==> config.mk <==
export PLATFORM = ihp-sg13g2
export DESIGN_NAME = dsp_op_sequencer
export DESIGN_NICKNAME = d
export VERILOG_FILES = /design/src/rtl/dsp_seq_pkg.sv /design/src/rtl/dsp_result_fifo.sv /design/src/rtl/dsp_op_sequencer.sv
export SDC_FILE = /design/constraint.sdc
export NUM_CORES = 1
export LEC_CHECK = 0
export BUFFER_PORTS_ARGS = -buffer_cell sg13g2_buf_1
export CAP_MARGIN = 10
export CORE_MARGIN = 24
export CORE_UTILIZATION = 55
export DETAILED_ROUTE_END_ITERATION = 8
export PLACE_DENSITY = 0.81
export SYNTH_ARGS = -nofsm -noshare
export SYNTH_HDL_FRONTEND = slang
export SYNTH_SLANG_ARGS = --single-unit
==> constraint.sdc <==
create_clock -name clk -period 1.7 [get_ports clk]
set_clock_uncertainty 0.1 [all_clocks]
set_input_delay 0.085 -clock clk [delete_from_list [all_inputs] [get_ports clk]]
set_output_delay 0.085 -clock clk [all_outputs]
set_load 0.01 [all_outputs]
==> src/rtl/dsp_seq_pkg.sv <==
// Shared opcodes, DSP48E1 control encodings and default sizing for the op sequencer.
package dsp_seq_pkg;

  localparam int unsigned DSP_LATENCY_DEF = 3;
  localparam int unsigned OP_W            = 2;
  localparam int unsigned A_W             = 25;
  localparam int unsigned B_W             = 18;
  localparam int unsigned BUS_W           = 32;
  localparam int unsigned INMODE_W        = 5;
  localparam int unsigned ALUMODE_W       = 4;
  localparam int unsigned OPMODE_W        = 7;

  typedef enum logic [OP_W-1:0] {
    OP_MUL  = 2'b00,
    OP_MAC  = 2'b01,
    OP_ADDC = 2'b10,
    OP_SUBC = 2'b11
  } dsp_op_e;

  // Control word presented to the stage alongside the operands.
  typedef struct packed {
    logic [INMODE_W-1:0]  inmode;
    logic [ALUMODE_W-1:0] alumode;
    logic [OPMODE_W-1:0]  opmode;
  } dsp_ctrl_t;

  localparam logic [INMODE_W-1:0]  INMODE_AB    = 5'b00000;
  localparam logic [OPMODE_W-1:0]  OPMODE_MUL   = 7'b000_0101;
  localparam logic [OPMODE_W-1:0]  OPMODE_MAC   = 7'b010_0101;
  localparam logic [OPMODE_W-1:0]  OPMODE_C_AB  = 7'b011_0101;
  localparam logic [OPMODE_W-1:0]  OPMODE_IDLE  = 7'b010_0000;
  localparam logic [ALUMODE_W-1:0] ALUMODE_ADD  = 4'b0000;
  localparam logic [ALUMODE_W-1:0] ALUMODE_ZSUB = 4'b0011;

  // IDLE feeds P back through Z so an accumulator survives issue gaps.
  localparam dsp_ctrl_t CTRL_IDLE = '{inmode: INMODE_AB, alumode: ALUMODE_ADD, opmode: OPMODE_IDLE};

  // Map an opcode to its stage control word.
  function automatic dsp_ctrl_t op_ctrl(input dsp_op_e op);
    dsp_ctrl_t c;
    c = CTRL_IDLE;
    case (op)
      OP_MUL:  c = '{inmode: INMODE_AB, alumode: ALUMODE_ADD,  opmode: OPMODE_MUL};
      OP_MAC:  c = '{inmode: INMODE_AB, alumode: ALUMODE_ADD,  opmode: OPMODE_MAC};
      OP_ADDC: c = '{inmode: INMODE_AB, alumode: ALUMODE_ADD,  opmode: OPMODE_C_AB};
      OP_SUBC: c = '{inmode: INMODE_AB, alumode: ALUMODE_ZSUB, opmode: OPMODE_C_AB};
      default: c = CTRL_IDLE;
    endcase
    return c;
  endfunction

endpackage

==> src/rtl/dsp_result_fifo.sv <==
// Show-ahead synchronous FIFO with occupancy count; push and pop may coincide even when full.
module dsp_result_fifo #(
  parameter int unsigned WIDTH = 36,
  parameter int unsigned DEPTH = 4,
  localparam int unsigned PTR_W = (DEPTH > 1) ? $clog2(DEPTH) : 1,
  localparam int unsigned CNT_W = $clog2(DEPTH + 1)
) (
  input  logic             clk,
  input  logic             rst,
  input  logic             push,
  input  logic [WIDTH-1:0] push_data,
  input  logic             pop,
  output logic             out_valid,
  output logic [WIDTH-1:0] out_data,
  output logic [CNT_W-1:0] count
);

  logic [WIDTH-1:0] mem_q [DEPTH];
  logic [PTR_W-1:0] wr_ptr_q;
  logic [PTR_W-1:0] rd_ptr_q;
  logic             do_push_c;
  logic             do_pop_c;
  logic [CNT_W-1:0] count_n_c;

  function automatic logic [PTR_W-1:0] ptr_inc(input logic [PTR_W-1:0] p);
    return (p == PTR_W'(DEPTH - 1)) ? '0 : p + PTR_W'(1);
  endfunction

  // Qualify requests and compute the next occupancy.
  always_comb begin
    do_pop_c  = pop && (count != '0);
    do_push_c = push && ((count != CNT_W'(DEPTH)) || do_pop_c);
    count_n_c = count;
    case ({do_push_c, do_pop_c})
      2'b10:   count_n_c = count + CNT_W'(1);
      2'b01:   count_n_c = count - CNT_W'(1);
      default: count_n_c = count;
    endcase
  end

  // Storage, pointers, occupancy and registered valid flag.
  always_ff @(posedge clk) begin
    if (rst) begin
      wr_ptr_q  <= '0;
      rd_ptr_q  <= '0;
      count     <= '0;
      out_valid <= 1'b0;
      for (int unsigned i = 0; i < DEPTH; i++) begin
        mem_q[i] <= '0;
      end
    end else begin
      if (do_push_c) begin
        mem_q[wr_ptr_q] <= push_data;
        wr_ptr_q        <= ptr_inc(wr_ptr_q);
      end
      if (do_pop_c) begin
        rd_ptr_q <= ptr_inc(rd_ptr_q);
      end
      count     <= count_n_c;
      out_valid <= (count_n_c != '0);
    end
  end

  assign out_data = mem_q[rd_ptr_q];

endmodule

==> src/rtl/dsp_op_sequencer.sv <==
// Command front-end for a DSP48E1 stage: issues operands/controls, tracks
// the fixed pipeline latency and buffers tagged results under credit control.
module dsp_op_sequencer
  import dsp_seq_pkg::*;
#(
  parameter int unsigned DSP_LATENCY = DSP_LATENCY_DEF,
  parameter int unsigned FIFO_DEPTH  = 4,
  parameter int unsigned TAG_W       = 4
) (
  input  logic                 clk,
  input  logic                 rst,
  input  logic                 cmd_valid,
  output logic                 cmd_ready,
  input  logic [OP_W-1:0]      cmd_op,
  input  logic [A_W-1:0]       cmd_a,
  input  logic [B_W-1:0]       cmd_b,
  input  logic [TAG_W-1:0]     cmd_tag,
  output logic [BUS_W-1:0]     a_out,
  output logic [BUS_W-1:0]     b_out,
  output logic [INMODE_W-1:0]  inmode_out,
  output logic [ALUMODE_W-1:0] alumode_out,
  output logic [OPMODE_W-1:0]  opmode_out,
  input  logic [BUS_W-1:0]     p_in,
  output logic                 res_valid,
  input  logic                 res_ready,
  output logic [BUS_W-1:0]     res_data,
  output logic [TAG_W-1:0]     res_tag
);

  localparam int unsigned CNT_W   = $clog2(FIFO_DEPTH + 1);
  localparam int unsigned SUM_W   = CNT_W + 1;
  localparam int unsigned ENTRY_W = TAG_W + BUS_W;

  logic                   accept_c;
  logic                   push_c;
  logic                   pop_c;
  dsp_ctrl_t              ctrl_c;
  logic [SUM_W-1:0]       credit_used_c;
  logic [CNT_W-1:0]       inflight_q;
  logic [CNT_W-1:0]       fifo_count;
  logic                   issue_q;
  logic [TAG_W-1:0]       issue_tag_q;
  logic [DSP_LATENCY-1:0] trk_valid_q;
  logic [TAG_W-1:0]       trk_tag_q [DSP_LATENCY];
  logic [ENTRY_W-1:0]     fifo_out;

  // Credit check: ops in the pipe plus buffered results never exceed FIFO space.
  always_comb begin
    credit_used_c = SUM_W'(inflight_q) + SUM_W'(fifo_count);
    ctrl_c        = op_ctrl(dsp_op_e'(cmd_op));
  end

  assign cmd_ready = !rst && (credit_used_c < SUM_W'(FIFO_DEPTH));
  assign accept_c  = cmd_valid && cmd_ready;
  assign push_c    = trk_valid_q[DSP_LATENCY-1];
  assign pop_c     = res_valid && res_ready;

  // Operand/control issue registers: one-cycle control pulse, operands hold.
  always_ff @(posedge clk) begin
    if (rst) begin
      a_out       <= '0;
      b_out       <= '0;
      inmode_out  <= '0;
      alumode_out <= '0;
      opmode_out  <= OPMODE_IDLE;
      issue_q     <= 1'b0;
      issue_tag_q <= '0;
    end else begin
      issue_q <= accept_c;
      if (accept_c) begin
        a_out       <= {{(BUS_W - A_W){cmd_a[A_W-1]}}, cmd_a};
        b_out       <= {{(BUS_W - B_W){cmd_b[B_W-1]}}, cmd_b};
        inmode_out  <= ctrl_c.inmode;
        alumode_out <= ctrl_c.alumode;
        opmode_out  <= ctrl_c.opmode;
        issue_tag_q <= cmd_tag;
      end else begin
        inmode_out  <= CTRL_IDLE.inmode;
        alumode_out <= CTRL_IDLE.alumode;
        opmode_out  <= CTRL_IDLE.opmode;
      end
    end
  end

  // Latency tracker: tail lines up with the cycle p_in carries the op's result.
  always_ff @(posedge clk) begin
    if (rst) begin
      trk_valid_q <= '0;
      for (int unsigned i = 0; i < DSP_LATENCY; i++) begin
        trk_tag_q[i] <= '0;
      end
    end else begin
      trk_valid_q[0] <= issue_q;
      trk_tag_q[0]   <= issue_tag_q;
      for (int unsigned i = 1; i < DSP_LATENCY; i++) begin
        trk_valid_q[i] <= trk_valid_q[i-1];
        trk_tag_q[i]   <= trk_tag_q[i-1];
      end
    end
  end

  // Outstanding-op counter: up on accept, down on push.
  always_ff @(posedge clk) begin
    if (rst) begin
      inflight_q <= '0;
    end else begin
      case ({accept_c, push_c})
        2'b10:   inflight_q <= inflight_q + CNT_W'(1);
        2'b01:   inflight_q <= inflight_q - CNT_W'(1);
        default: inflight_q <= inflight_q;
      endcase
    end
  end

  dsp_result_fifo #(
    .WIDTH (ENTRY_W),
    .DEPTH (FIFO_DEPTH)
  ) u_result_fifo (
    .clk       (clk),
    .rst       (rst),
    .push      (push_c),
    .push_data ({trk_tag_q[DSP_LATENCY-1], p_in}),
    .pop       (pop_c),
    .out_valid (res_valid),
    .out_data  (fifo_out),
    .count     (fifo_count)
  );

  assign res_tag  = fifo_out[ENTRY_W-1:BUS_W];
  assign res_data = fifo_out[BUS_W-1:0];

endmodule

==> ihp-sg13g2_excerpts/config.mk <==
# From ihp-sg13g2/config.mk (excerpt)
# A value set with ?= is a default, which the design's own settings replace.
export DONT_USE_CELLS += \
sg13g2_lgcp_1 \
sg13g2_sighold \
sg13g2_slgcp_1 \
sg13g2_dfrbp_2
export IO_PLACER_V ?= Metal2
export IO_PLACER_H ?= Metal3
export CORE_MARGIN ?= 17.5
export PLACE_DENSITY ?= 0.65
export MIN_ROUTING_LAYER    ?= Metal2
export MAX_ROUTING_LAYER    ?= Metal5
==> ihp-sg13g2_excerpts/tech.lef <==
# From ihp-sg13g2/lef/sg13g2_tech.lef (excerpt)
LAYER Metal1
  TYPE ROUTING ;
  DIRECTION HORIZONTAL ;
  PITCH 0.42 ;
  WIDTH 0.16 ;
END Metal1
LAYER Metal2
  TYPE ROUTING ;
  DIRECTION VERTICAL ;
  PITCH 0.48 ;
  WIDTH 0.20 ;
END Metal2
LAYER Metal3
  TYPE ROUTING ;
  DIRECTION HORIZONTAL ;
  PITCH 0.42 ;
  WIDTH 0.20 ;
END Metal3
LAYER Metal4
  TYPE ROUTING ;
  DIRECTION VERTICAL ;
  PITCH 0.48 ;
  WIDTH 0.20 ;
END Metal4
LAYER Metal5
  TYPE ROUTING ;
  DIRECTION HORIZONTAL ;
  PITCH 0.42 ;
  WIDTH 0.20 ;
END Metal5
# From ihp-sg13g2/lef/sg13g2_stdcell.lef (excerpt)
SITE CoreSite
  CLASS CORE ;
  SIZE 0.48 BY 3.78 ;
END CoreSite
==> ihp-sg13g2_excerpts/setRC.tcl <==
# From ihp-sg13g2/setRC.tcl (excerpt)
# kohm/um and pF/um, for estimates until the routed wires are extracted.
set_layer_rc -layer Metal2 -resistance 2.53519E-03 -capacitance 1.69121E-04
set_layer_rc -layer Metal3 -resistance 1.54329E-03 -capacitance 1.82832E-04
set_layer_rc -layer Metal4 -resistance 6.31424E-04 -capacitance 1.66454E-04
set_layer_rc -layer Metal5 -resistance 6.84051E-04 -capacitance 8.57431E-05
set_wire_rc -signal -resistance 2.07259E-03 -capacitance 1.73072E-04
set_wire_rc -clock -resistance 2.48603E-03 -capacitance 1.44812E-04
==> ihp-sg13g2_excerpts/cells.lib <==
/* Excerpt of the cell library that the flow read, with its values unchanged. Cells: for some kinds
   of gate, the type with the most instances after synthesis of the first run. It also covers part
   of the worst setup path after synthesis of the first run. Some of that path's arcs have their
   delay table, in full. Everything else is left out. */
/* ihp-sg13g2/lib/sg13g2_stdcell_typ_1p20V_25C.lib */
library (sg13g2_stdcell_typ_1p20V_25C) {
  delay_model : table_lookup;
  capacitive_load_unit (1,pf);
  leakage_power_unit : "1pW";
  time_unit : "1ns";
  voltage_unit : "1V";
  input_threshold_pct_fall : 50;
  input_threshold_pct_rise : 50;
  nom_temperature : 25;
  nom_voltage : 1.2;
  output_threshold_pct_fall : 50;
  output_threshold_pct_rise : 50;
  slew_lower_threshold_pct_fall : 20;
  slew_lower_threshold_pct_rise : 20;
  slew_upper_threshold_pct_fall : 80;
  slew_upper_threshold_pct_rise : 80;
  operating_conditions (sg13g2_stdcell_typ_1p20V_25C) {
    process : 1;
    temperature : 25;
    voltage : 1.2;
  }
  lu_table_template (TIMING_DELAY_7x7ds1) {
    variable_1 : input_net_transition;
    variable_2 : total_output_net_capacitance;
  }
  cell (sg13g2_a21oi_1) {
    area : 9.072;
    cell_leakage_power : 114.477;
    pin (Y) {
      direction : "output";
      function : "!((A1*A2)+B1)";
    }
    pin (A1) {
      direction : "input";
      capacitance : 0.00301392;
    }
    pin (A2) {
      direction : "input";
      capacitance : 0.00304949;
    }
    pin (B1) {
      direction : "input";
      capacitance : 0.00287829;
    }
  }
  cell (sg13g2_and2_2) {
    area : 10.8864;
    pin (X) {
      direction : "output";
      function : "(A*B)";
      timing () {
        related_pin : "B";
        timing_sense : positive_unate;
        timing_type : combinational;
        cell_rise (TIMING_DELAY_7x7ds1) {
          index_1 ("0.0186, 0.0966, 0.174, 0.3294, 0.6408, 1.263, 2.5074");
          index_2 ("0.001, 0.0468, 0.078, 0.1296, 0.216, 0.36, 0.6");
          values ( \
            "0.0863817, 0.164218, 0.208246, 0.280281, 0.400073, 0.599395, 0.931629", \
            "0.119986, 0.198528, 0.24261, 0.314469, 0.434329, 0.633674, 0.965843", \
            "0.144608, 0.224905, 0.269037, 0.341002, 0.460875, 0.660283, 0.993076", \
            "0.181627, 0.265615, 0.309697, 0.381248, 0.500942, 0.700111, 1.03208", \
            "0.235511, 0.327055, 0.370792, 0.442369, 0.561368, 0.760781, 1.09274", \
            "0.307934, 0.414085, 0.460001, 0.531162, 0.650285, 0.849322, 1.18049", \
            "0.403586, 0.532255, 0.582371, 0.656539, 0.775702, 0.97391, 1.30546" \
          );
        }
      }
    }
    pin (A) {
      direction : "input";
      capacitance : 0.00253864;
    }
    pin (B) {
      direction : "input";
      capacitance : 0.00255322;
    }
  }
  cell (sg13g2_buf_1) {
    area : 7.2576;
    cell_leakage_power : 110.317;
    pin (X) {
      direction : "output";
      function : "A";
    }
    pin (A) {
      direction : "input";
      capacitance : 0.00226339;
    }
  }
  cell (sg13g2_buf_4) {
    area : 14.5152;
    pin (X) {
      direction : "output";
      function : "A";
      timing () {
        related_pin : "A";
        timing_sense : positive_unate;
        timing_type : combinational;
        cell_rise (TIMING_DELAY_7x7ds1) {
          index_1 ("0.0186, 0.0966, 0.174, 0.3294, 0.6408, 1.263, 2.5074");
          index_2 ("0.001, 0.0936, 0.156, 0.2592, 0.432, 0.72, 1.2");
          values ( \
            "0.0708627, 0.146472, 0.190494, 0.262318, 0.382614, 0.582578, 0.915767", \
            "0.112562, 0.189354, 0.233147, 0.305124, 0.425221, 0.625319, 0.958699", \
            "0.142069, 0.221334, 0.264958, 0.336668, 0.456993, 0.657009, 0.989728", \
            "0.186016, 0.270647, 0.313167, 0.384914, 0.504516, 0.704125, 1.03711", \
            "0.250398, 0.343617, 0.387176, 0.458528, 0.576566, 0.774763, 1.10751", \
            "0.343592, 0.452729, 0.497676, 0.567669, 0.685707, 0.882699, 1.21466", \
            "0.476174, 0.609273, 0.659483, 0.731131, 0.84833, 1.04444, 1.3752" \
          );
        }
      }
    }
    pin (A) {
      direction : "input";
      capacitance : 0.00370215;
    }
  }
  cell (sg13g2_dfrbpq_1) {
    area : 48.9888;
    cell_leakage_power : 510.516;
    pin (Q) {
      direction : "output";
      function : "IQ";
    }
    pin (CLK) {
      direction : "input";
      capacitance : 0.00276968;
    }
    pin (D) {
      direction : "input";
      capacitance : 0.00141962;
    }
    pin (RESET_B) {
      direction : "input";
      capacitance : 0.00508666;
    }
    ff (IQ,IQN) {
      clear : "RESET_B'";
      clocked_on : "CLK";
      next_state : "D";
    }
  }
  cell (sg13g2_nand2_1) {
    area : 7.2576;
    cell_leakage_power : 81.2456;
    pin (Y) {
      direction : "output";
      function : "!(A*B)";
    }
    pin (A) {
      direction : "input";
      capacitance : 0.00288593;
    }
    pin (B) {
      direction : "input";
      capacitance : 0.00297812;
    }
  }
  cell (sg13g2_nand2_2) {
    area : 10.8864;
    pin (Y) {
      direction : "output";
      function : "!(A*B)";
      timing () {
        related_pin : "A";
        timing_sense : negative_unate;
        timing_type : combinational;
        cell_fall (TIMING_DELAY_7x7ds1) {
          index_1 ("0.0186, 0.0966, 0.174, 0.3294, 0.6408, 1.263, 2.5074");
          index_2 ("0.001, 0.0468, 0.078, 0.1296, 0.216, 0.36, 0.6");
          values ( \
            "0.027759, 0.128487, 0.194985, 0.3049, 0.488909, 0.795165, 1.30555", \
            "0.0486642, 0.169885, 0.237191, 0.347275, 0.531201, 0.837848, 1.34838", \
            "0.0604594, 0.205843, 0.277278, 0.388975, 0.572965, 0.879277, 1.39052", \
            "0.0763355, 0.262417, 0.345925, 0.467489, 0.655471, 0.962134, 1.4726", \
            "0.099341, 0.346731, 0.452737, 0.598365, 0.809961, 1.12933, 1.64114", \
            "0.131764, 0.467953, 0.607116, 0.796369, 1.05556, 1.42464, 1.97195", \
            "0.178595, 0.631576, 0.82412, 1.07624, 1.41814, 1.88283, 2.53313" \
          );
        }
      }
    }
    pin (A) {
      direction : "input";
      capacitance : 0.00559162;
    }
    pin (B) {
      direction : "input";
      capacitance : 0.00571313;
    }
  }
}
## Cells and area after synthesis of the first run, for the excerpt's cell types

Instances and area:

| cell type | count | area (um^2) |
|---|---|---|
| dfrbpq_1 | 224 | 10973.5 |
| nand2_1 | 196 | 1422.5 |
| a21oi_1 | 154 | 1397.1 |
| buf_1 | 63 | 457.2 |
| buf_4 | 12 | 174.2 |
| and2_2 | 1 | 10.9 |
| nand2_2 | 1 | 10.9 |
| types not in the excerpt (28) | 355 | 4940.6 |
| total | 1006 | 19386.8 |

## Cell delays on the worst setup path before layout of the first run

OpenSTA, ideal clock, no wires.

- Kind: reg-to-reg
- Launch clock arrival: 0.0000 ns

Arcs:

| cell type | pins | edge in and out | input slew (ns) | load capacitance (pF) | arc delay (ns) |
|---|---|---|---|---|---|
| dfrbpq_1 | CLK -> Q | rise -> rise | 0.0000 | 0.0243 | 0.2150 |
| nand2_2 | A -> Y | rise -> fall | 0.1068 | 0.0116 | 0.0790 |
| nand3_1 | B -> Y | fall -> rise | 0.0609 | 0.0039 | 0.0536 |
| buf_4 | A -> X | rise -> rise | 0.0408 | 0.0227 | 0.1006 |
| and2_2 | B -> X | rise -> rise | 0.0406 | 0.0087 | 0.1090 |
| buf_8 | A -> X | rise -> rise | 0.0380 | 0.0118 | 0.0695 |
| nand3_1 | B -> Y | rise -> fall | 0.0205 | 0.0084 | 0.0988 |
| buf_8 | A -> X | fall -> fall | 0.0952 | 0.0803 | 0.1279 |
| buf_16 | A -> X | fall -> fall | 0.0471 | 0.0500 | 0.0854 |
| mux2_1 | S -> X | fall -> rise | 0.0262 | 0.0014 | 0.1201 |

- Arrival time: 1.0591 ns
- Data required time: 1.4819 ns
- Path slack: 0.4228 ns

==> summary.txt, run 1 <==
Worst setup EP type -> flip-flop
Worst vdd ir -> 0.00626 V
Hold WS -> 0.0520 ns
Post-Route WL -> 43.7 mm
Post-DP Area -> 22300 um2
Post-Place Cells -> 1436
Clk Latency, worst-skew pair -> 0.30 ns
Most frequent cells in the layout -> buf_1 (299), dfrbpq_1 (224), tiehi (224)
Clk pin slew, worst setup/hold paths -> 0.03 ns
Final Hold Vio Count -> 0
Chip Width -> 236 um
Via-to-Cell Ratio -> 5.78
CP bufs+invs -> 4
TAP cells -> 0
Slew Limit Fails -> 0
Critical path peak fanout -> 8
Hold WC Path Type -> in2reg
Fin area -> 25100 um2
Min Tclk post-route -> 1.63 ns
Pin count of the biggest net entering global routing -> 9
Final Wtd Congestion -> 0.620
Finished Layout Cells -> 1556
Worst rel slew slack -> 0.867
Ratio of cells with drive above 1 in the final layout -> 0.0431
Mapped Area -> 19400 um2
Reg2Reg Depth -> 9
Die ar. -> 55600 um2
Final setup TNS -> 0 ns
Hold Crit Start -> cmd_valid
Power share of the sequential group -> 0.613
P per Cell Area -> 471 nW/um2
DRT Pass-1 Iters -> 5
Commonest register cell after synthesis -> dfrbpq_1
N_diodes -> 0
Average routed wire per standard cell -> 28.1 um
Commonest non-fill, non-tap cell in the layout -> buf_1
Critical path type -> reg2reg
Clk root buf -> buf_8
Max-fanout violation count -> 0
Reg2Reg Setup Slack -> 0.07 ns
Outcome -> complete, no violations
Core area -> 34800 um2
Chip height -> 236 um
Final period utilization -> 0.960
# setup viols final -> 0
Synth Register Bits -> 224
Finished Core Util -> 0.722
Worst Hold End -> b_out[2]$_SDFFE_PP0P_
Via Count -> 8989
I/O pin cnt -> 203
Most used cell, CP -> and2_1
CTS buffer count -> 33
Static leakage -> 782 nW
DRC -> 0
Setup ws final -> 0.0680 ns
Vias in the first global route -> 9261
Fmax -> 0.613 GHz
Top Family by Delay on Critical Path -> buffers and inverters
Initial antenna violation count -> 0
R2r endpoint -> alumode_out[0]$_SDFF_PP0_
Sequence of cells on the critical path -> a22oi_1, or2_1, nand3_1, buf_4, inv_4, buf_2, and2_1, and2_1, dlygate4sd3_1
Post-place setup slack -> 0.0825 ns
Net load switching power -> 1.79 mW
Clock Path Buffers -> 3
Max-cap viol count -> 0
Power share of the combinational group -> 0.044
Area grow syn2layout -> 29.5%
Sw Share -> 0.152
Initial Util -> 0.558
GRT overflow -> 0
Crit path launch -> u_result_fifo.count[0]$_SDFF_PP0_
Unrepaired setup endpoints after global routing -> false
DPL Wire Length -> 30.7 mm
Int Pwr -> 10.0 mW
R2r startpoint -> u_result_fifo.count[0]$_SDFF_PP0_
Required @ worst endpoint -> 1.78 ns
Row Count -> 49
Slowest cell delay on critical path -> 0.38 ns
Clk sink count -> 224
Syn avg cell area -> 19.3 um2
Power share of the clock group -> 0.343
Worst Tran Pin Value -> 0.334 ns
Worst-path cell with the longest stage delay -> dlygate4sd3_1
CTS tree -> built
Yosys Warn Count -> 2
Netlist cell types -> 35
Startpoint types -> flip-flop
Buffers on Ports -> 192
Initial DRC count -> 556
Mapped Cells -> 1006
Sequential fraction of the synthesis area -> 0.566
Nets -> 1643
Hold depth -> 6
Fillcell total -> 1410
First-pass GRT wire length -> 66.7 mm
Total GRT Usage -> 0.103
H-tree depth -> 2
Post-route ant nets -> 0
Design Power -> 11.8 mW
WP data arrival -> 1.71 ns
## how the worst max path moves through the flow
stage,slack [ns],depth (start not counted),to
2_1_floorplan,0.42,9,u_result_fifo.mem_q[2][10]$_SDFFCE_PN0P_
3_3_place_gp,0.17,7,u_result_fifo.mem_q[2][28]$_SDFFCE_PN0P_
5_1_grt,0.001,8,u_result_fifo.mem_q[1][26]$_SDFFCE_PN0P_
3_5_place_dp,0.08,7,u_result_fifo.mem_q[2][26]$_SDFFCE_PN0P_
6_report,0.07,9,alumode_out[0]$_SDFF_PP0_
4_1_cts,0.05,7,alumode_out[0]$_SDFF_PP0_
## sequential cells by signal, indices dropped and copies added (netlist names), named ones only
name and count:
u_result_fifo.out_valid 1, u_result_fifo.wr_ptr_q 2, u_result_fifo.mem_q 144, trk_tag_q 12
a_out 25, opmode_out 3, inflight_q 3, trk_valid_q 3
alumode_out 1, issue_q 1, b_out 18, issue_tag_q 4
u_result_fifo.count 3, u_result_fifo.rd_ptr_q 2
## power by group through the flow
stage	combinational (mW)	sequential, mW	clock (mW)
2_1_floorplan	0.205	7.31	0
5_1_grt	0.565	7.25	4.28
6_report	0.518	7.25	4.06
3_5_place_dp	0.362	7.31	0
4_1_cts	0.481	7.25	4.11
3_3_place_gp	0.356	7.30	0
## cell type report
type / instances / area (um2) / area share
Inverter: 4 / 27.2 / 0.00108
Clock buffer: 33 / 1390 / 0.0553
Multi-Input combinational cell: 651 / 7080 / 0.282
Sequential cell: 224 / 11000 / 0.437
Tie cell: 234 / 1700 / 0.0676
Timing Repair Buffer: 410 / 3940 / 0.157
## logic make-up (layout without fill, tap and decap cells)
group                     after synthesis  count (layout)  synth area share
AOI/OAI and AO/OA                     159             159            0.0751
xor gates and xnor gates                7               7           0.00524
buffers and inverters                 129             447            0.0682
other                                   2             234          0.000749
DFF                                   224             224             0.566
muxes                                  81              81             0.113
and+or+nand+nor                       404             404             0.172
## synthesized netlist by cell type (5+ instances only)
library cell	count	area [um2]
and2_1	7	63.5
nor2_1	12	87.1
mux2_1	45	816
buf_1	63	457
buf_4	12	174
nand2_1	196	1420
xnor2_1	5	72.6
nor2b_1	55	499
nand3_1	114	1030
buf_2	40	363
mux4_1	36	1370
buf_8	7	165
dfrbpq_1	224	11000
a21oi_1	154	1400
## repair_timing
action,4_1_cts,5_1_grt
hold buffers,82,0
setup buffers,0,5
resized for setup,0,2
endpoints found under the setup margin,0,10
hold endpoints to repair,178,0
## tightest hold or removal path, cell delays in order
cell     delay, ns
buf_1         0.05
nand3_1       0.04
buf_4         0.10
inv_4         0.04
nand2_1       0.04
a21oi_1       0.05
## per-layer routing
metal | up-vias | routed length (um) | GRT usage
Metal1 | 4509 | - | -
Metal2 | 4146 | 22200 | 0.256
Metal3 | 322 | 19500 | 0.164
Metal4 | 12 | 1890 | 0.00466
Metal5 | - | 71 | 0
No activity file was read; power rests on OpenSTA's default activity.
==> run 2, diff against run 1 <==
- CELL_PAD_IN_SITES_DETAIL_PLACEMENT: unset -> 1
- CELL_PAD_IN_SITES_GLOBAL_PLACEMENT: unset -> 1
- CORE_UTILIZATION: 55 -> 46
- PLACE_DENSITY: 0.81 -> 0.82
==> summary.txt, run 2 (synthesis gave the netlist of run 1 again) <==
Slowest cell delay on critical path -> 0.24 ns
Initial antenna violation count -> 0
Worst Hold End -> u_result_fifo.count[2]$_SDFF_PP0_
Pin count of the biggest net entering global routing -> 9
Required @ worst endpoint -> 1.79 ns
DRC -> 0
Outcome -> complete, no violations
Slew Limit Fails -> 0
CP bufs+invs -> 2
Vias in the first global route -> 9546
P per Cell Area -> 473 nW/um2
GRT overflow -> 0
Sequence of cells on the critical path -> nor2_2, nand3_1, and2_2, nand3_1, buf_4, buf_1, mux2_1
Average routed wire per standard cell -> 29.7 um
Worst-path cell with the longest stage delay -> dfrbpq_1
Clk sink count -> 224
Unrepaired setup endpoints after global routing -> false
CTS tree -> built
Ratio of cells with drive above 1 in the final layout -> 0.0435
Die ar. -> 64200 um2
CTS buffer count -> 33
DRT Pass-1 Iters -> 4
N_diodes -> 0
Worst Tran Pin Value -> 0.320 ns
Via-to-Cell Ratio -> 5.55
Chip height -> 253 um
Initial Util -> 0.472
Hold depth -> 4
Power share of the clock group -> 0.344
TAP cells -> 0
Critical path type -> reg2reg
Hold Crit Start -> res_ready
Post-route ant nets -> 0
Sw Share -> 0.153
Hold WS -> 0.0588 ns
Fmax -> 0.642 GHz
Core area -> 41100 um2
Buffers on Ports -> 192
Power share of the sequential group -> 0.612
Row Count -> 53
Largest Register -> u_result_fifo.mem_q
Clk Latency, worst-skew pair -> 0.30 ns
Nets -> 1649
Reg2Reg Depth -> 7
Hold WC Path Type -> in2reg
Final period utilization -> 0.917
Max-cap viol count -> 0
Top Family by Delay on Critical Path -> simple AND/OR/NAND/NOR gates
Fillcell total -> 2569
DPL Wire Length -> 33.6 mm
Min Tclk post-route -> 1.56 ns
Final setup TNS -> 0 ns
Critical path peak fanout -> 8
Finished Core Util -> 0.610
Clk pin slew, worst setup/hold paths -> 0.03 ns
Net load switching power -> 1.81 mW
First-pass GRT wire length -> 71.5 mm
Final Hold Vio Count -> 0
Via Count -> 8666
Final Wtd Congestion -> 0.551
Initial DRC count -> 445
Worst setup EP type -> flip-flop
Clk root buf -> buf_8
Static leakage -> 994 nW
I/O pin cnt -> 203
H-tree depth -> 2
Reg2Reg Setup Slack -> 0.14 ns
Chip Width -> 253 um
Startpoint types -> flip-flop
Most used cell, CP -> nand3_1
Commonest non-fill, non-tap cell in the layout -> buf_1
Total GRT Usage -> 0.0948
Max FFs per register -> 144
R2r startpoint -> u_result_fifo.count[0]$_SDFF_PP0_
R2r endpoint -> u_result_fifo.mem_q[2][27]$_SDFFCE_PN0P_
Area grow syn2layout -> 29.2%
Int Pwr -> 10.0 mW
Worst vdd ir -> 0.00737 V
Max-fanout violation count -> 0
Largest regs -> u_result_fifo.mem_q x144, a_out x25, b_out x18
Power share of the combinational group -> 0.044
Clock Path Buffers -> 3
# setup viols final -> 0
Worst rel slew slack -> 0.872
WP data arrival -> 1.64 ns
Post-Route WL -> 46.3 mm
Most frequent cells in the layout -> buf_1 (304), dfrbpq_1 (224), tiehi (224)
## run 2: area by class of cell
class / count / area, um2 / share of cell area
flip-flops and latches: 224 / 11000 / 0.438
multi-input cells: 651 / 7080 / 0.282
repair buffers: 416 / 3890 / 0.155
tie cells: 234 / 1700 / 0.0678
clock buffers: 33 / 1390 / 0.0554
inverters: 4 / 27.2 / 0.00109
## run 2: how the worst max path moves through the flow
stage,startpoint,endpoint,slack (ns),depth (start not counted)
floorplan,u_result_fifo.out_valid$_SDFF_PP0_,u_result_fifo.mem_q[2][10]$_SDFFCE_PN0P_,0.42,9
global placement,u_result_fifo.count[0]$_SDFF_PP0_,u_result_fifo.mem_q[2][11]$_SDFFCE_PN0P_,0.12,7
detailed placement,u_result_fifo.count[0]$_SDFF_PP0_,u_result_fifo.mem_q[2][12]$_SDFFCE_PN0P_,0.05,7
CTS,u_result_fifo.count[0]$_SDFF_PP0_,u_result_fifo.mem_q[2][12]$_SDFFCE_PN0P_,0.05,7
global route,u_result_fifo.count[0]$_SDFF_PP0_,u_result_fifo.mem_q[0][23]$_SDFFCE_PN0P_,0.003,7
finish,u_result_fifo.count[0]$_SDFF_PP0_,u_result_fifo.mem_q[2][27]$_SDFFCE_PN0P_,0.14,7
## run 2: worst min-delay path: cells and delay by family
kind,cells,cell delay (ns)
simple gates,2,0.15
buf+inv,1,0.09
compound gates,1,0.08
## run 2: per-layer routing
layer	GRT usage	up-vias	routed length, um
Metal1	-	4527	-
Metal2	0.249	4030	26200
Metal4	0	0	573
Metal5	0	-	0
Metal3	0.142	109	19600
## run 2: per-stage QoR
stage	total power [mW]	worst slack, ns	cells	area, um2
finish	11.8	0.142	1562	25100
global route	12.1	0.00293	1562	25100
CTS	11.9	0.0523	1560	25000
detailed placement	7.68	0.0518	1446	22300
global placement	7.67	0.121	1445	22300
floorplan	7.52	0.423	1238	21100
## run 2: power by group through the flow
stage	registers [mW]	clock network, mW	logic [mW]
detailed placement	7.31	0	0.372
global placement	7.30	0	0.362
CTS	7.25	4.12	0.489
finish	7.25	4.08	0.519
floorplan	7.31	0	0.205
global route	7.25	4.30	0.573
## run 2: repair_timing
action / in CTS / in global routing
hold buffers: 81 / 0
resized for setup: 0 / 6
setup buffers: 0 / 2
setup endpoints to repair: 0 / 40
endpoints found under the hold margin: 178 / 0
==> run 3, diff against run 2 <==
- CORE_UTILIZATION: 46 -> 43
- PLACE_DENSITY: 0.82 -> 0.78
==> summary.txt, run 3 (synthesis gave the netlist of run 1 again) <==
First-pass GRT wire length -> 72.5 mm
Final Wtd Congestion -> 0.557
DRC -> 0
Slowest cell delay on critical path -> 0.37 ns
Worst Hold End -> u_result_fifo.count[2]$_SDFF_PP0_
GRT overflow -> 0
Row Count -> 55
I/O pin cnt -> 203
Hold depth -> 4
Clk sink count -> 224
Worst-path cell with the longest stage delay -> dlygate4sd3_1
Hold WS -> 0.0593 ns
Final period utilization -> 0.952
Critical path type -> in2reg
Ratio of cells with drive above 1 in the final layout -> 0.0486
Finished Core Util -> 0.569
Via Count -> 8788
Chip height -> 260 um
Commonest non-fill, non-tap cell in the layout -> buf_1
Sequence of cells on the critical path -> dlygate4sd3_1, buf_1, nor3_2, nand3_1, buf_4, inv_4, buf_2, and2_1, and2_1, dlygate4sd3_1
Clock Path Buffers -> 3
Clk Latency, worst-skew pair -> 0.30 ns
TAP cells -> 0
Initial DRC count -> 434
Max-fanout violation count -> 0
N_diodes -> 0
Critical path peak fanout -> 8
Vias in the first global route -> 9415
Worst vdd ir -> 0.0109 V
Buffers on Ports -> 192
WP data arrival -> 1.70 ns
Fin area -> 25100 um2
Reg2Reg Setup Slack -> 0.10 ns
CTS buffer count -> 33
Fillcell total -> 2817
Finished Layout Cells -> 1563
Worst rel slew slack -> 0.869
# setup viols final -> 0
DRT Pass-1 Iters -> 4
CTS tree -> built
Post-DP Area -> 22300 um2
Post-Place Cells -> 1446
DPL Wire Length -> 33.5 mm
Average routed wire per standard cell -> 30.5 um
Worst setup EP type -> flip-flop
Largest regs -> u_result_fifo.mem_q x144, a_out x25, b_out x18
Nets -> 1650
Static leakage -> 1190 nW
Core area -> 44100 um2
Most frequent cells in the layout -> buf_1 (300), tiehi (224), dfrbpq_1 (222)
Top Family by Delay on Critical Path -> buffers and inverters
CP bufs+invs -> 6
Fmax -> 0.618 GHz
Initial antenna violation count -> 0
Hold Crit Start -> res_ready
R2r endpoint -> alumode_out[0]$_SDFF_PP0_
FF+latch area -> 11000 um2
Largest Register -> u_result_fifo.mem_q
Final Hold Vio Count -> 0
Chip Width -> 260 um
Clk pin slew, worst setup/hold paths -> 0.03 ns
Via-to-Cell Ratio -> 5.62
Post-place setup slack -> 0.102 ns
Outcome -> complete, no violations
P per Cell Area -> 473 nW/um2
Area grow syn2layout -> 29.4%
Initial Util -> 0.440
H-tree depth -> 2
Post-Route WL -> 47.7 mm
Min Tclk post-route -> 1.62 ns
Worst Tran Pin Value -> 0.328 ns
Die ar. -> 67800 um2
Final setup TNS -> 0 ns
Slew Limit Fails -> 0
Reg2Reg Depth -> 9
Required @ worst endpoint -> 1.78 ns
Footprint of the multi-input gates -> 7090 um2
Max FFs per register -> 144
Setup ws final -> 0.0816 ns
Clk root buf -> buf_8
Total GRT Usage -> 0.0912
Hold WC Path Type -> in2reg
Max-cap viol count -> 0
R2r startpoint -> u_result_fifo.count[0]$_SDFF_PP0_
Post-route ant nets -> 0
Pin count of the biggest net entering global routing -> 9
Design Power -> 11.9 mW
Startpoint types -> primary input
run 3: worst max-delay path by stage:
stage	start	to	slack [ns]	cells after the start
final	rst	alumode_out[0]$_SDFF_PP0_	0.08	10
after CTS	rst	alumode_out[0]$_SDFF_PP0_	0.006	9
after detailed placement	u_result_fifo.count[0]$_SDFF_PP0_	u_result_fifo.mem_q[1][22]$_SDFFCE_PN0P_	0.10	7
after global placement	u_result_fifo.count[0]$_SDFF_PP0_	u_result_fifo.mem_q[1][27]$_SDFFCE_PN0P_	0.19	7
after floorplan	u_result_fifo.out_valid$_SDFF_PP0_	u_result_fifo.mem_q[2][10]$_SDFFCE_PN0P_	0.42	9
after global routing	inflight_q[1]$_SDFFE_PP0P_	alumode_out[0]$_SDFF_PP0_	-0.05	9
run 3: power breakdown:
part	internal [mW]	switching, mW
Sequential	7.22	0.0259
Combinational	0.220	0.308
Clock	2.60	1.50
Total	10.0	1.83
run 3: layer usage:
| metal | vias up | routed length [um] | part of all wire | global-route usage |
|---|---|---|---|---|
| Metal5 | - | 6 | 0.00013 | 0 |
| Metal4 | 2 | 820 | 0.017 | 0.000632 |
| Metal3 | 138 | 19400 | 0.41 | 0.131 |
| Metal2 | 4127 | 27400 | 0.58 | 0.245 |
| Metal1 | 4521 | - | - | - |
run 3: layout make-up:
cell class | instances | share of cell area
tie cells | 234 | 0.0677
flip-flops and latches | 224 | 0.438
repair buffers | 417 | 0.156
inverters | 4 | 0.00109
clock buffers | 33 | 0.0553
multi-input cells | 651 | 0.283
run 3: timing repair:
action / in CTS / in global routing
hold buffers: 83 / 0
setup buffers: 0 / 1
hold endpoints to repair: 180 / 0
resized for setup: 0 / 15
setup endpoints to repair: 0 / 47
run 3: worst reg2reg max path: stages, from the launching register on:
cell and delay (ns):
dfrbpq_2 0.22, a22oi_1 0.09, or2_1 0.10, nand3_1 0.10, buf_4 0.11, inv_4 0.05, buf_2 0.12, and2_1 0.12
and2_1 0.10, dlygate4sd3_1 0.37
